$ cat src/rtl/pc_sequencer.sv
// rtl/pc_sequencer.sv - fetch/decode/execute sequencer driving the program counter
//
// Purpose:
//   Fetches the instruction at pc_out over a req/ready handshake and latches it.
//   NOP, JMP, JZ and HALT are resolved here. Every other opcode goes to the datapath
//   over an exec_start/exec_done handshake. The sequencer drives the program
//   counter's load/enable/data inputs.
//
// Optional feature (macro PC_SEQ_WATCHDOG_EN):
//   When defined, a watchdog counts cycles spent in FETCH and EXEC. If TIMEOUT
//   cycles pass without mem_ready/exec_done, err is set (sticky until reset) and the
//   sequencer moves to HALTED. When undefined, waits are unbounded and err is 0.
//
// Ports:
//   clk         in   1   rising-edge clock
//   reset       in   1   asynchronous active-low reset
//   start       in   1   leave IDLE / resume from HALTED
//   pc_out      in   W   current PC from program_counter
//   pc_data     out  W   branch target (valid while pc_load is high, else 0)
//   pc_load     out  1   load pc_data into PC
//   pc_enable   out  1   increment PC
//   mem_req     out  1   instruction fetch request
//   mem_addr    out  W   fetch address (pc_out while mem_req is high, else 0)
//   mem_ready   in   1   fetch data valid
//   mem_rdata   in   IW  fetched instruction
//   zero_flag   in   1   datapath zero flag, used by JZ in DECODE
//   instr       out  IW  latched instruction
//   exec_start  out  1   one-cycle pulse starting the datapath
//   exec_done   in   1   datapath completion
//   busy        out  1   high outside IDLE and HALTED
//   halted      out  1   high in HALTED
//   err         out  1   watchdog timeout, sticky

module pc_sequencer #(
  parameter int W       = 4,
  parameter int IW      = 8,
  parameter int TIMEOUT = 15
) (
  input  logic          clk,
  input  logic          reset,
  input  logic          start,
  input  logic [W-1:0]  pc_out,
  output logic [W-1:0]  pc_data,
  output logic          pc_load,
  output logic          pc_enable,
  output logic          mem_req,
  output logic [W-1:0]  mem_addr,
  input  logic          mem_ready,
  input  logic [IW-1:0] mem_rdata,
  input  logic          zero_flag,
  output logic [IW-1:0] instr,
  output logic          exec_start,
  input  logic          exec_done,
  output logic          busy,
  output logic          halted,
  output logic          err
);

  localparam logic [2:0] S_IDLE    = 3'd0;
  localparam logic [2:0] S_FETCH   = 3'd1;
  localparam logic [2:0] S_DECODE  = 3'd2;
  localparam logic [2:0] S_EXEC    = 3'd3;
  localparam logic [2:0] S_BRANCH  = 3'd4;
  localparam logic [2:0] S_ADVANCE = 3'd5;
  localparam logic [2:0] S_HALTED  = 3'd6;

  localparam logic [3:0] OP_NOP  = 4'h0;
  localparam logic [3:0] OP_JMP  = 4'h1;
  localparam logic [3:0] OP_JZ   = 4'h2;
  localparam logic [3:0] OP_HALT = 4'hF;

  logic [2:0] state;
  logic [2:0] next_state;
  logic [3:0] opcode;
  logic       exec_first;
  logic       wd_expire;

  assign opcode = instr[IW-1:IW-4];

  always_comb begin
    next_state = state;
    case (state)
      S_IDLE: begin
        if (start) next_state = S_FETCH;
      end
      S_FETCH: begin
        // A fetch completing in the same cycle the watchdog expires still wins.
        if (mem_ready)      next_state = S_DECODE;
        else if (wd_expire) next_state = S_HALTED;
      end
      S_DECODE: begin
        case (opcode)
          OP_NOP:  next_state = S_ADVANCE;
          OP_JMP:  next_state = S_BRANCH;
          OP_JZ:   next_state = zero_flag ? S_BRANCH : S_ADVANCE;
          OP_HALT: next_state = S_HALTED;
          default: next_state = S_EXEC;
        endcase
      end
      S_EXEC: begin
        if (exec_done)      next_state = S_ADVANCE;
        else if (wd_expire) next_state = S_HALTED;
      end
      S_BRANCH:  next_state = S_FETCH;
      S_ADVANCE: next_state = S_FETCH;
      S_HALTED: begin
        // Resuming steps past the HALT instruction itself.
        if (start) next_state = S_ADVANCE;
      end
      default:   next_state = S_IDLE;
    endcase
  end

  always_ff @(posedge clk or negedge reset) begin
    if (!reset) begin
      state      <= S_IDLE;
      instr      <= '0;
      exec_first <= 1'b0;
    end else begin
      state <= next_state;
      if (state == S_FETCH && mem_ready) instr <= mem_rdata;
      // Marks the first EXEC cycle so exec_start is a single pulse however long EXEC lasts.
      exec_first <= (next_state == S_EXEC) && (state != S_EXEC);
    end
  end

`ifdef PC_SEQ_WATCHDOG_EN
  // Counter holds the number of cycles already spent in the current FETCH/EXEC visit.
  localparam int CW = (TIMEOUT > 1) ? $clog2(TIMEOUT) : 1;

  logic [CW-1:0] wd_cnt;
  logic          wd_active;
  logic          err_q;

  assign wd_active = (state == S_FETCH) || (state == S_EXEC);
  assign wd_expire = wd_active && (wd_cnt == CW'(TIMEOUT - 1));

  always_ff @(posedge clk or negedge reset) begin
    if (!reset) begin
      wd_cnt <= '0;
      err_q  <= 1'b0;
    end else begin
      if (!wd_active || next_state != state) wd_cnt <= '0;
      else                                   wd_cnt <= wd_cnt + 1'b1;
      // FETCH/EXEC only reach HALTED through a watchdog expiry.
      if (wd_active && next_state == S_HALTED) err_q <= 1'b1;
    end
  end

  assign err = err_q;
`else
  assign wd_expire = 1'b0;
  assign err       = 1'b0;
`endif

  assign mem_req    = (state == S_FETCH);
  assign mem_addr   = mem_req ? pc_out : '0;
  assign pc_load    = (state == S_BRANCH);
  assign pc_data    = pc_load ? instr[W-1:0] : '0;
  assign pc_enable  = (state == S_ADVANCE);
  assign exec_start = (state == S_EXEC) && exec_first;
  assign busy       = (state != S_IDLE) && (state != S_HALTED);
  assign halted     = (state == S_HALTED);

endmodule

$ cat config.mk
export PLATFORM = asap7
export DESIGN_NAME = pc_sequencer
export DESIGN_NICKNAME = d
export VERILOG_FILES = /design/src/rtl/pc_sequencer.sv
export SDC_FILE = /design/constraint.sdc
export NUM_CORES = 1
export LEC_CHECK = 0
export ABC_AREA = 1
export ABC_CLOCK_PERIOD_IN_PS = 196
export BUFFER_PORTS_ARGS = -buffer_cell BUFx2_ASAP7_75t_R
export CAP_MARGIN = 20
export CORE_MARGIN = 1.2
export CORE_UTILIZATION = 44
export CORNER = TC
export DETAILED_ROUTE_END_ITERATION = 7
export GPL_TIMING_DRIVEN = 0
export MAX_ROUTING_LAYER = M5
export PLACE_DENSITY = 0.88
export SETUP_SLACK_MARGIN = 50.0
export SYNTH_ARGS = -nofsm -noshare
export SYNTH_HDL_FRONTEND = slang
export SYNTH_SLANG_ARGS = --single-unit
$ cat constraint.sdc
# times in ps, capacitances in fF
create_clock -name clk -period 196 [get_ports clk]
set_input_delay 39.2 -clock clk [delete_from_list [all_inputs] [get_ports clk]]
set_output_delay 39.2 -clock clk [all_outputs]
set_load 2 [all_outputs]
Word-level counts from Yosys, hierarchy flattened
Index checks and enable logic that the tools add are counted.
{"block": "word_totals", "reg_bits": 12, "in_bits": 18, "elab_cells": 32}
{"block": "op_classes", "n_eq_ne": 12, "n_mux": 9, "reduce_logical": 8}
{"operator": "$pmux W3 S6", "count": 1}
{"operator": "$mux W3", "count": 4}
{"operator": "$pmux W3 S4", "count": 1}
{"operator": "$eq A3 B2 Y1 const B", "count": 3}
{"operator": "$eq A3 B3 Y1 const B", "count": 3}
{"operator": "$mux W4", "count": 2}
{"operator": "$eq A4 B1 Y1 const B", "count": 1}
{"operator": "$eq A4 B2 Y1 const B", "count": 1}
{"operator": "$eq A4 B4 Y1 const B", "count": 1}
{"operator": "$logic_and A1 B1 Y1", "count": 4}
{"operator": "$logic_not A4 Y1", "count": 1}
{"operator": "$eq A3 B1 Y1 const B", "count": 1}
{"operator": "$logic_not A3 Y1", "count": 1}
{"operator": "$ne A3 B2 Y1 const B", "count": 1}
{"operator": "$ne A3 B3 Y1 const B", "count": 1}
{"operator": "$reduce_bool A3 Y1", "count": 1}
{"operator": "$reduce_or A2 Y1", "count": 1}
{"operator": "$mux W1", "count": 1}

Logic depth before layout (Yosys ltp)
Gate-level depths: netlist (run 1).
{"block": "logic_depth", "depth_word": 5, "depth_mapped": 7}

Worst setup path before layout (run 1)
OpenSTA, ideal clock, no wires.
{"block": "synth_path", "path_kind": "reg2reg", "from": "register state[2]", "to": "register instr[0]", "setup_ps": 18.8, "arrival_time_ps": 195.0, "required_ps": 177.2, "slack_ps": -17.8, "stages_incl_launch_ff": 7, "synth_period_minus_slack_ps": 213.8, "cell_sequence": "DFFASRHQNx1 BUFx12f INVx6 NOR2x2 NAND3x2 AND2x2 AO21x2"}
{"block": "synth_between", "elab_chain_len": 2}
{"item": "from (decl)", "line_no": "72", "rtl": "logic [2:0] state;"}
{"item": "from (signal assigned)", "line_no": "120", "rtl": "state <= next_state;"}
{"item": "$eq A3 B1 Y1", "line_no": "121", "rtl": "if (state == S_FETCH && mem_ready) instr <= mem_rdata;"}
{"item": "$logic_and A1 B1 Y1", "line_no": "121"}
{"item": "to (signal assigned)", "line_no": "121"}
{"item": "to (decl)", "line_no": "51", "rtl": "output logic [IW-1:0] instr,"}
No other way between the ends.
A chain may end at the register's enable or synchronous reset.

Final worst setup path (run 1)
{"block": "layout_path", "from": "register state[2]", "to": "output port busy"}
{"block": "layout_between", "elab_chain_len": 2, "word_cells_on_any_way": 3, "classes_between": "eq/ne (1); reduce/logical (2)"}
{"item": "$ne A3 B3 Y1 / $reduce_bool A3 Y1 (equally long branches)", "line_no": "162", "rtl": "assign busy = (state != S_IDLE) && (state != S_HALTED);"}
{"item": "$logic_and A1 B1 Y1 (*)", "line_no": "162"}
{"item": "to (decl)", "line_no": "54", "rtl": "output logic busy,"}
Mark *: on every way between the ends. The rest lies on a longest branch, timed or not.

==> results of run 1 <==
-- layout by cell type (no fill, tap or decap), drive strengths merged --
cell type / n
BUF: 68
INV: 20
DFFASRHQN: 12
TIEHI: 12
AND3: 12
AND2: 10
NOR2: 9
AO21: 8
NAND2: 7
OAI21: 6
NAND3: 5
AOI21: 3
OR2: 1
NOR3: 1
TIELO: 1
-- routing by layer --
metal | up-vias | part of all wire (%)
M7 | - | 0
M6 | 0 | 0
M5 | 0 | 3.4
M4 | 13 | 10
M3 | 61 | 50
M2 | 559 | 36
M1 | 442 | -
-- kinds of logic after synthesis --
kind of cell | count (synthesis) | synth area share, %
flops | 12 | 35.17
buf+inv | 24 | 12.51
other cells | 2 | 0.6764
simple gates | 44 | 37.20
compound gates | 17 | 14.43
-- power by group through the flow --
stage	sequential (mW)	clock, mW	combinational (mW)
after floorplan	0.139	0	0.328
after global placement	0.140	0	0.404
after detailed placement	0.142	0	0.410
after CTS	0.139	0.0577	0.568
after global routing	0.142	0.0607	0.636
final	0.140	0.0578	0.609
-- metrics by stage --
stage | util [%] | instance area [um^2] | worst slack, ps | hold WS (ps)
after floorplan | - | 13.41 | -15.07 | 18.04
after global placement | 63.32 | 17.36 | -23.40 | 44.18
after detailed placement | 63.32 | 17.36 | -26.65 | 45.49
after CTS | 76.50 | 20.98 | -49.77 | 10.60
after global routing | 79.48 | 21.80 | -60.05 | 9.459
final | 79.48 | 21.80 | -52.15 | 8.794
-- path summary, 6_finish.rpt --
check                      depth (start not counted)                  from  slack (ps)                   end
setup / recovery                                   5    state[2]$_DFF_PN0_         -52                  busy
hold / removal                                     2                 reset           9  instr[0]$_DFFE_PN0P_
setup reg to reg                                   9    state[2]$_DFF_PN0_         -38  exec_first$_DFF_PN0_
hold reg to reg                                    3  instr[1]$_DFFE_PN0P_          92  instr[1]$_DFFE_PN0P_
max in group asynchronous                          2                 reset         168  exec_first$_DFF_PN0_
min in group clk                                   2          mem_rdata[0]          17  instr[0]$_DFFE_PN0P_
-- synth_stat cells, drive strengths merged --
master,count
AND2,10
AND3,12
AO21,8
AOI21,3
BUF,4
DFFASRHQN,12
INV,20
NAND2,7
NAND3,4
NOR2,9
NOR3,1
OAI21,6
OR2,1
TIEHI,1
TIELO,1
-- repair_timing --
| item | 4_1_cts | 5_1_grt |
|---|---|---|
| hold endpoints to repair | 12 | 0 |
| hold buffers | 1 | 0 |
| gates cloned | 1 | 0 |
| endpoints found under the setup margin | 34 | 34 |
| resized for setup | 46 | 7 |
| pin swaps | 19 | 2 |
| setup buffers | 14 | 6 |
-- state kept, by name, indices dropped and copies added, names as in the netlist --
name        count
state           3
instr           8
exec_first      1
-- cell type report --
cell class	count	area share (%)
Buffer	4	2.742
Timing Repair Buffer	60	28.23
Tap cell	38	5.084
Clock buffer	4	1.806
Sequential cell	12	20.87
Inverter	20	5.284
Multi-Input combinational cell	62	33.38
Tie cell	13	2.609
-- worst max-delay path: stages, from the launching register on --
cell         delay, ps
DFFASRHQNx1         63
BUFx12              33
BUFx12f             19
AOI21x1             16
OAI21x1             13
BUFx3               21
==> impl_metrics.py, run 1 <==
metrics = {
    "synth": {
        "yosys-top-cells-area": "DFFASRHQNx1 (35%), AND3x1 (7.4%), AO21x2 (6.3%)",
        "netlist_instances": 99,
        "ys_types": 25,
        "yosysTopAreaCell": "DFFASRHQNx1",
        "yosysWarnings": 1,
        "synth_seq_cells": 12,
        "ys_seq_area_share_pct": 35.17,
        "yosysTopAreaCellShare_pct": 35.17,
        "synth.avg_cell_area_um2": 0.1306,
        "synth_area_um2": 12.93,
    },
    "clocking": {
        "insertion_delay_ps": 42,
        "cts_buffers": 3,
        "cts_sinks": 12,
        "cts.path.max_buffers": 2,
        "cts_tree": "built",
        "clk_pin_slew_ps": 25,
        "cts-htree-levels": 1,
        "root_buffer": "BUFx2",
    },
    "sta": {
        "rsz0062_at_grt": "yes",
        "period_needed_ps": 248.2,
        "worst_pin_slew_ps": 52.51,
        "slew_viol_final": 0,
        "layout_setup_ws_ps": -52.15,
        "hold_viol_final": 0,
        "clock_skew_ps": 3.688,
        "slew-limit-headroom_pct": 83.59,
        "max_freq_mhz": 4030,
        "post-route-period-util_pct": 126.6,
        "final.setup.tns_ps": -1009,
        "setup_violations": 26,
    },
    "grt": {
        "grtUsagem2_pct": 12.03,
        "m3_usage_pct": 13.61,
        "grt_pass1_wl_um": 474,
        "use_m4_pct": 2.617,
        "grt_pass1_vias": 1105,
        "grt.busiest_layer": "M3",
        "overflow": 0,
        "grtUsageTotal_pct": 8.087,
        "grt_max_degree": 13,
    },
    "cells_and_area": {
        "seqCellArea_um2": 4.549,
        "drive_above_1_share_pct": 63.43,
        "multiInputGateArea_um2": 7.275,
        "areaGrowthSynthToFinish_pct": 68.55,
        "final_nets": 194,
        "num-fill-cells": 127,
        "finalNonFillerCells": 213,
        "num_antenna_cells": 0,
    },
    "min_path": {
        "hp-class": "in2async",
    },
    "placed_design": {
        "io_buffers": 39,
        "place_inst": 187,
        "dp_hpwl_um": 215.5,
        "routabilityCongestion": 0.5344,
    },
    "pwr": {
        "p_leak_nw": 20.83,
        "switching_power_mw": 0.3309,
        "p_int_mw": 0.4755,
        "seqPwrFrac_pct": 17.3,
        "p_per_area_nw_per_um2": 37000,
        "peakVddDrop_uv": 19470,
        "fin_total_pwr_mw": 0.8065,
        "clkPwrFrac_pct": 7.2,
        "sw_frac_of_total_pct": 41.03,
        "comb_power_share_pct": 75.5,
    },
    "setup_path": {
        "cp-end-kind": "primary output",
        "crit_type": "reg2out",
        "critPathRequiredTime_ps": 157,
        "crit_arrival_ps": 209,
        "crit_fanout": 4,
        "cp-start-kind": "flop",
    },
    "floorplanning": {
        "rows": 19,
        "die_area_um2": 61.17,
        "ios": 41,
        "core_area_um2": 27.43,
        "fp.dieH_um": 7.821,
        "die_w_um": 7.821,
        "initial_utilization_pct": 47.15,
    },
    "status": {
        "outcome": "finished, violations left",
        "violations": "negative setup slack",
    },
    "routing": {
        "first_pass_iters": 3,
        "vias": 1075,
        "antenna_left": 0,
        "routedWlPerCell_um": 1.380,
        "drt_iter0_drc": 2,
        "wl_m2_um": 107,
        "viasPerCell": 5.047,
        "drc_errors": 0,
        "m4_length_um": 30,
        "m3_length_um": 146,
        "routed_wl_um": 294,
    },
    "run": {
        "maxCapViolations": 0,
    },
}
Note: power is estimated with default switching activity, not from simulation.
==> run 2, diff against run 1 <==
--- a/config.mk
+++ b/config.mk
@@ -9,7 +9,6 @@
 export ABC_CLOCK_PERIOD_IN_PS = 196
 export BUFFER_PORTS_ARGS = -buffer_cell BUFx2_ASAP7_75t_R
 export CAP_MARGIN = 20
-export CORE_MARGIN = 1.2
 export CORE_UTILIZATION = 44
 export CORNER = TC
 export DETAILED_ROUTE_END_ITERATION = 7
@@ -17,6 +16,7 @@
 export MAX_ROUTING_LAYER = M5
 export PLACE_DENSITY = 0.88
 export SETUP_SLACK_MARGIN = 50.0
+export SKIP_LAST_GASP = 1
 export SYNTH_ARGS = -nofsm -noshare
 export SYNTH_HDL_FRONTEND = slang
 export SYNTH_SLANG_ARGS = --single-unit
==> run 2 against run 1 <==
Compared with the run above: the run still ends with negative setup slack unresolved; highest routed layer unchanged; power fell by 7.0%; largest cell class unchanged; wire length is 1.7% lower; sequential power barely moved; utilization decreased by 4.1 points; clock power down 3.5%; final cell count shrank 0.47%; maximum frequency increased by 0.13%; largest power group unchanged; combinational power down 8.9%; critical path depth unchanged; first-iteration DRC count rose to 6.5 times the previous value; final area decreased by 5.2%; setup slack better by 0.31 ps.
==> impl_metrics.py, run 2 (synthesis results as in run 1) <==
metrics = {
    "cells_and_area": {
        "num_antenna_cells": 0,
        "finish.utilization_pct": 75.33,
        "reg.largest.list": "instr: 8 flops, state: 3 flops, exec_first: 1 flops",
        "drive_above_1_share_pct": 61.49,
        "finalNonFillerCells": 212,
        "largest_register_ff_count": 8,
        "regMostFlops": "instr",
        "areaGrowthSynthToFinish_pct": 59.76,
        "layout_commonest_cell": "BUFx3",
        "mostFrequentLayoutCells": "BUFx3 (31), BUFx2 (28), DFFASRHQNx1 (12), TIEHIx1 (12), AND3x1 (11)",
        "final_nets": 193,
        "num-fill-cells": 128,
    },
    "min_path": {
        "hp-class": "in2async",
    },
    "floorplanning": {
        "ios": 41,
        "die_w_um": 7.421,
        "fp.dieH_um": 7.421,
        "core_area_um2": 27.43,
        "die_area_um2": 55.07,
        "initial_utilization_pct": 47.15,
        "rows": 19,
    },
    "sta": {
        "worst_pin_slew_ps": 51.05,
        "slew-limit-headroom_pct": 84.05,
        "final.setup.tns_ps": -1124,
        "hold_viol_final": 0,
        "slew_viol_final": 0,
        "period_needed_ps": 247.8,
        "whs_ps": 10.36,
        "layout_setup_ws_ps": -51.84,
        "clock_skew_ps": 2.685,
        "setup_violations": 26,
        "post-route-period-util_pct": 126.4,
        "max_freq_mhz": 4035,
        "rsz0062_at_grt": "yes",
    },
    "setup_path": {
        "cp_slowest_cell": "DFFASRHQNx1",
        "crit_arrival_ps": 209,
        "slowest_delay_ps": 60,
        "rrSetupSlack_ps": -50,
        "crit_type": "reg2out",
        "r2r_cells": 8,
        "critPathRequiredTime_ps": 157,
        "crit_chain": "BUFx12 > INVx8 > NOR2x2 > AND3x1 > BUFx3",
        "crit_fanout": 7,
        "cp-start-kind": "flop",
        "cp-end-kind": "primary output",
    },
    "pwr": {
        "p_leak_nw": 18.21,
        "p_per_area_nw_per_um2": 36300,
        "peakVddDrop_uv": 20020,
    },
    "clocking": {
        "cts-htree-levels": 1,
        "clk_pin_slew_ps": 22,
        "insertion_delay_ps": 41,
        "root_buffer": "BUFx2",
        "cts_buffers": 3,
        "cts.path.max_buffers": 2,
        "cts_sinks": 12,
        "cts_tree": "built",
    },
    "routing": {
        "antenna_left": 0,
        "first_pass_iters": 2,
        "routed_wl_um": 289,
        "routedWlPerCell_um": 1.363,
        "drc_errors": 0,
        "vias": 1059,
        "viasPerCell": 4.995,
        "drt_iter0_drc": 13,
    },
    "status": {
        "outcome": "finished, violations left",
        "violations": "negative setup slack",
    },
    "run": {
        "maxCapViolations": 0,
    },
    "placed_design": {
        "place_inst": 187,
        "dp_slack_ps": -27.34,
        "io_buffers": 39,
        "routabilityCongestion": 0.5633,
        "dp_hpwl_um": 198.6,
    },
    "grt": {
        "grt_pass1_vias": 1103,
        "overflow": 0,
        "grtUsageTotal_pct": 8.773,
        "grt_max_degree": 13,
        "grt_pass1_wl_um": 486,
    },
}
## run 2: cell count changes in the layout (fill, tap and decap cells not counted), sizes merged
cell  change
BUF       -1
## run 2: path summary, 6_finish.rpt
| check | start | to |
|---|---|---|
| worst min register to register | instr[1]$_DFFE_PN0P_ | instr[1]$_DFFE_PN0P_ |
| worst max register to register | state[2]$_DFF_PN0_ | instr[6]$_DFFE_PN0P_ |
| max in group asynchronous | reset | state[2]$_DFF_PN0_ |
| worst max-delay path | state[2]$_DFF_PN0_ | mem_addr[1] |
| min in group clk | mem_rdata[7] | instr[7]$_DFFE_PN0P_ |
| worst min-delay path | reset | instr[7]$_DFFE_PN0P_ |
## run 2: where the power goes
group | internal (mW) | switching, mW | leakage [nW]
clock | 0.0326 | 0.0231 | 0.443
combinational | 0.283 | 0.272 | 15.8
sequential | 0.116 | 0.0230 | 1.99
## run 2: routing by layer
| metal | up-vias | share of wire (%) | track usage [%] | wire (um) |
|---|---|---|---|---|
| M7 | - | 0 | - | 0 |
| M5 | 0 | 2.4 | 1.774 | 7 |
| M3 | 72 | 49 | 14.10 | 142 |
| M4 | 15 | 10 | 2.536 | 29 |
| M1 | 442 | - | - | - |
| M2 | 530 | 38 | 14.36 | 110 |
| M6 | 0 | 0 | - | 0 |
## run 2: repair_timing
item | CTS | global route
hold buffers | 1 | 0
hold endpoints to repair | 12 | 0
pin swaps | 10 | 4
setup buffers | 15 | 4
endpoints found under the setup margin | 34 | 34
gates cloned | 1 | 0
resized for setup | 26 | 7
## run 2: critical path, delay by kind of cell (launching register included)
family                 cells  cell delay [ps]
and+or+nand+nor            2               47
DFF                        1               60
buffers and inverters      3               58
## run 2: through the flow
| stage | area, um^2 | power [mW] |
|---|---|---|
| 2_1_floorplan | 13.41 | 0.4679 |
| 3_5_place_dp | 17.36 | 0.5511 |
| 6_report | 20.66 | 0.7500 |
| 5_1_grt | 20.66 | 0.7773 |
| 4_1_cts | 20.12 | 0.7171 |
| 3_3_place_gp | 17.36 | 0.5441 |
## run 2: area by class of cell
cell class / count / area (um^2) / share of cell area (%)
Clock buffer: 4 / 0.3937 / 1.905
Tap cell: 38 / 1.108 / 5.363
Sequential cell: 12 / 4.549 / 22.02
Inverter: 20 / 1.137 / 5.505
Buffer: 4 / 0.5978 / 2.893
Multi-Input combinational cell: 62 / 7.144 / 34.58
Timing Repair Buffer: 59 / 5.161 / 24.98
Tie cell: 13 / 0.5686 / 2.752
==> run 3, diff against run 2 <==
--- a/config.mk
+++ b/config.mk
@@ -16,7 +16,6 @@
 export MAX_ROUTING_LAYER = M5
 export PLACE_DENSITY = 0.88
 export SETUP_SLACK_MARGIN = 50.0
-export SKIP_LAST_GASP = 1
 export SYNTH_ARGS = -nofsm -noshare
 export SYNTH_HDL_FRONTEND = slang
 export SYNTH_SLANG_ARGS = --single-unit
==> run 3 against run 2 <==
Compared with the run above: the flow still finishes with violations (negative setup slack); global-route usage about the same; final area grew 0.92%; die area unchanged; sequential power hardly changed; sequential share of layout area decreased by 0.20 points.
==> impl_metrics.py, run 3 (synthesis results as in run 1) <==
metrics = {
    "clocking": {
        "root_buffer": "BUFx2",
        "cts_buffers": 3,
        "cts_sinks": 12,
        "cts-htree-levels": 1,
        "cts_tree": "built",
        "insertion_delay_ps": 41,
        "cts.path.max_buffers": 2,
        "clk_pin_slew_ps": 22,
    },
    "pwr": {
        "p_leak_nw": 18.74,
        "fin_total_pwr_mw": 0.7610,
        "peakVddDrop_uv": 21300,
        "p_per_area_nw_per_um2": 36500,
    },
    "cells_and_area": {
        "reg.largest.list": "instr: 8 flops, state: 3 flops, exec_first: 1 flops",
        "num_antenna_cells": 0,
        "regMostFlops": "instr",
        "drive_above_1_share_pct": 60.92,
        "areaGrowthSynthToFinish_pct": 61.22,
        "largest_register_ff_count": 8,
        "finalNonFillerCells": 212,
        "mostFrequentLayoutCells": "BUFx3 (33), BUFx2 (23), DFFASRHQNx1 (12), TIEHIx1 (12), AND3x1 (11)",
        "final_nets": 193,
        "layout_commonest_cell": "BUFx3",
        "finish.utilization_pct": 76.02,
    },
    "placed_design": {
        "dp_hpwl_um": 198.6,
        "place_inst": 187,
        "routabilityCongestion": 0.5633,
        "io_buffers": 39,
        "dp_slack_ps": -27.34,
    },
    "grt": {
        "overflow": 0,
        "grtUsagem2_pct": 14.76,
        "grtUsageTotal_pct": 8.806,
        "grt_max_degree": 13,
        "grt_pass1_vias": 1100,
        "grt.busiest_layer": "M2",
        "use_m4_pct": 2.681,
        "grt_pass1_wl_um": 485,
        "m3_usage_pct": 13.76,
    },
    "sta": {
        "rsz0062_at_grt": "yes",
        "whs_ps": 10.46,
        "max_freq_mhz": 4038,
        "hold_viol_final": 0,
        "layout_setup_ws_ps": -51.67,
        "clock_skew_ps": 2.414,
        "slew_viol_final": 0,
        "setup_violations": 26,
        "worst_pin_slew_ps": 51.61,
        "slew-limit-headroom_pct": 83.87,
        "post-route-period-util_pct": 126.4,
        "period_needed_ps": 247.7,
    },
    "status": {
        "violations": "negative setup slack",
        "outcome": "finished, violations left",
    },
    "min_path": {
        "hp-class": "in2async",
    },
    "setup_path": {
        "crit_type": "reg2out",
        "cp-start-kind": "flop",
        "crit_fanout": 7,
        "cp-end-kind": "primary output",
        "startpoint": "state[2]$_DFF_PN0_",
        "crit_arrival_ps": 208,
        "critPathRequiredTime_ps": 157,
        "rr_startpoint": "state[2]$_DFF_PN0_",
    },
    "routing": {
        "routedWlPerCell_um": 1.387,
        "drt_iter0_drc": 8,
        "vias": 1071,
        "viasPerCell": 5.052,
        "antenna_left": 0,
        "routed_wl_um": 294,
        "first_pass_iters": 2,
        "drc_errors": 0,
    },
    "floorplanning": {
        "initial_utilization_pct": 47.15,
        "core_area_um2": 27.43,
        "rows": 19,
        "die_w_um": 7.421,
        "die_area_um2": 55.07,
        "fp.dieH_um": 7.421,
        "ios": 41,
    },
    "run": {
        "maxCapViolations": 0,
    },
}
## run 3: changes by cell type in the layout (fill, tap and decap cells not counted)
cell    before  now
BUFx2       28   23
BUFx3       31   33
BUFx6f       5    8
NOR2x1       4    5
NOR2x2       5    4
## run 3: metal layers
layer | routed length [um] | share of wire [%]
M7 | 0 | 0
M6 | 0 | 0
M5 | 7 | 2.4
M4 | 30 | 10
M3 | 142 | 48
M2 | 114 | 39
## run 3: stage by stage
stage	area (um^2)	TNS, ps
after floorplan	13.41	-129.0
after global placement	17.36	-329.4
after detailed placement	17.36	-391.5
after CTS	20.22	-963.8
after global routing	20.85	-1289
final	20.85	-1136
## run 3: power breakdown
part           switching (mW)  leakage [nW]  internal, mW
Combinational           0.271          16.3         0.295
Sequential             0.0230          1.99         0.116
Clock                  0.0235         0.443        0.0326
## run 3: path summary, 6_finish.rpt
path / cells after the start / slack (ps) / endpoint
max in group asynchronous: 2 / 168 / state[2]$_DFF_PN0_
worst max register to register: 8 / -51 / instr[6]$_DFFE_PN0P_
worst max-delay path: 5 / -52 / mem_addr[1]
worst min-delay path: 2 / 10 / instr[7]$_DFFE_PN0P_
worst min register to register: 3 / 89 / instr[3]$_DFFE_PN0P_
min in group clk: 2 / 19 / instr[7]$_DFFE_PN0P_
## run 3: cell type report
type	instances	area (um^2)
multi-input combinational	62	7.086
fill	130	6.576
timing repair buffer	59	5.409
sequential	12	4.549
inverter	20	1.137
tap	38	1.108
buffer	4	0.5978
tie	13	0.5686
clock buffer	4	0.3937
## run 3: worst max-delay path, stage by stage (launching register included)
cell	delay (ps)
DFFASRHQNx1	60
BUFx12	30
INVx8	8
NOR2x2	18
AND3x1	29
BUFx3	20
## run 3: timing repair
item	in CTS	in global routing
hold endpoints to repair	12	0
gates cloned	1	0
pin swaps	11	6
setup buffers	15	4
endpoints found under the setup margin	34	34
hold buffers	1	0
gates resized for setup	30	10
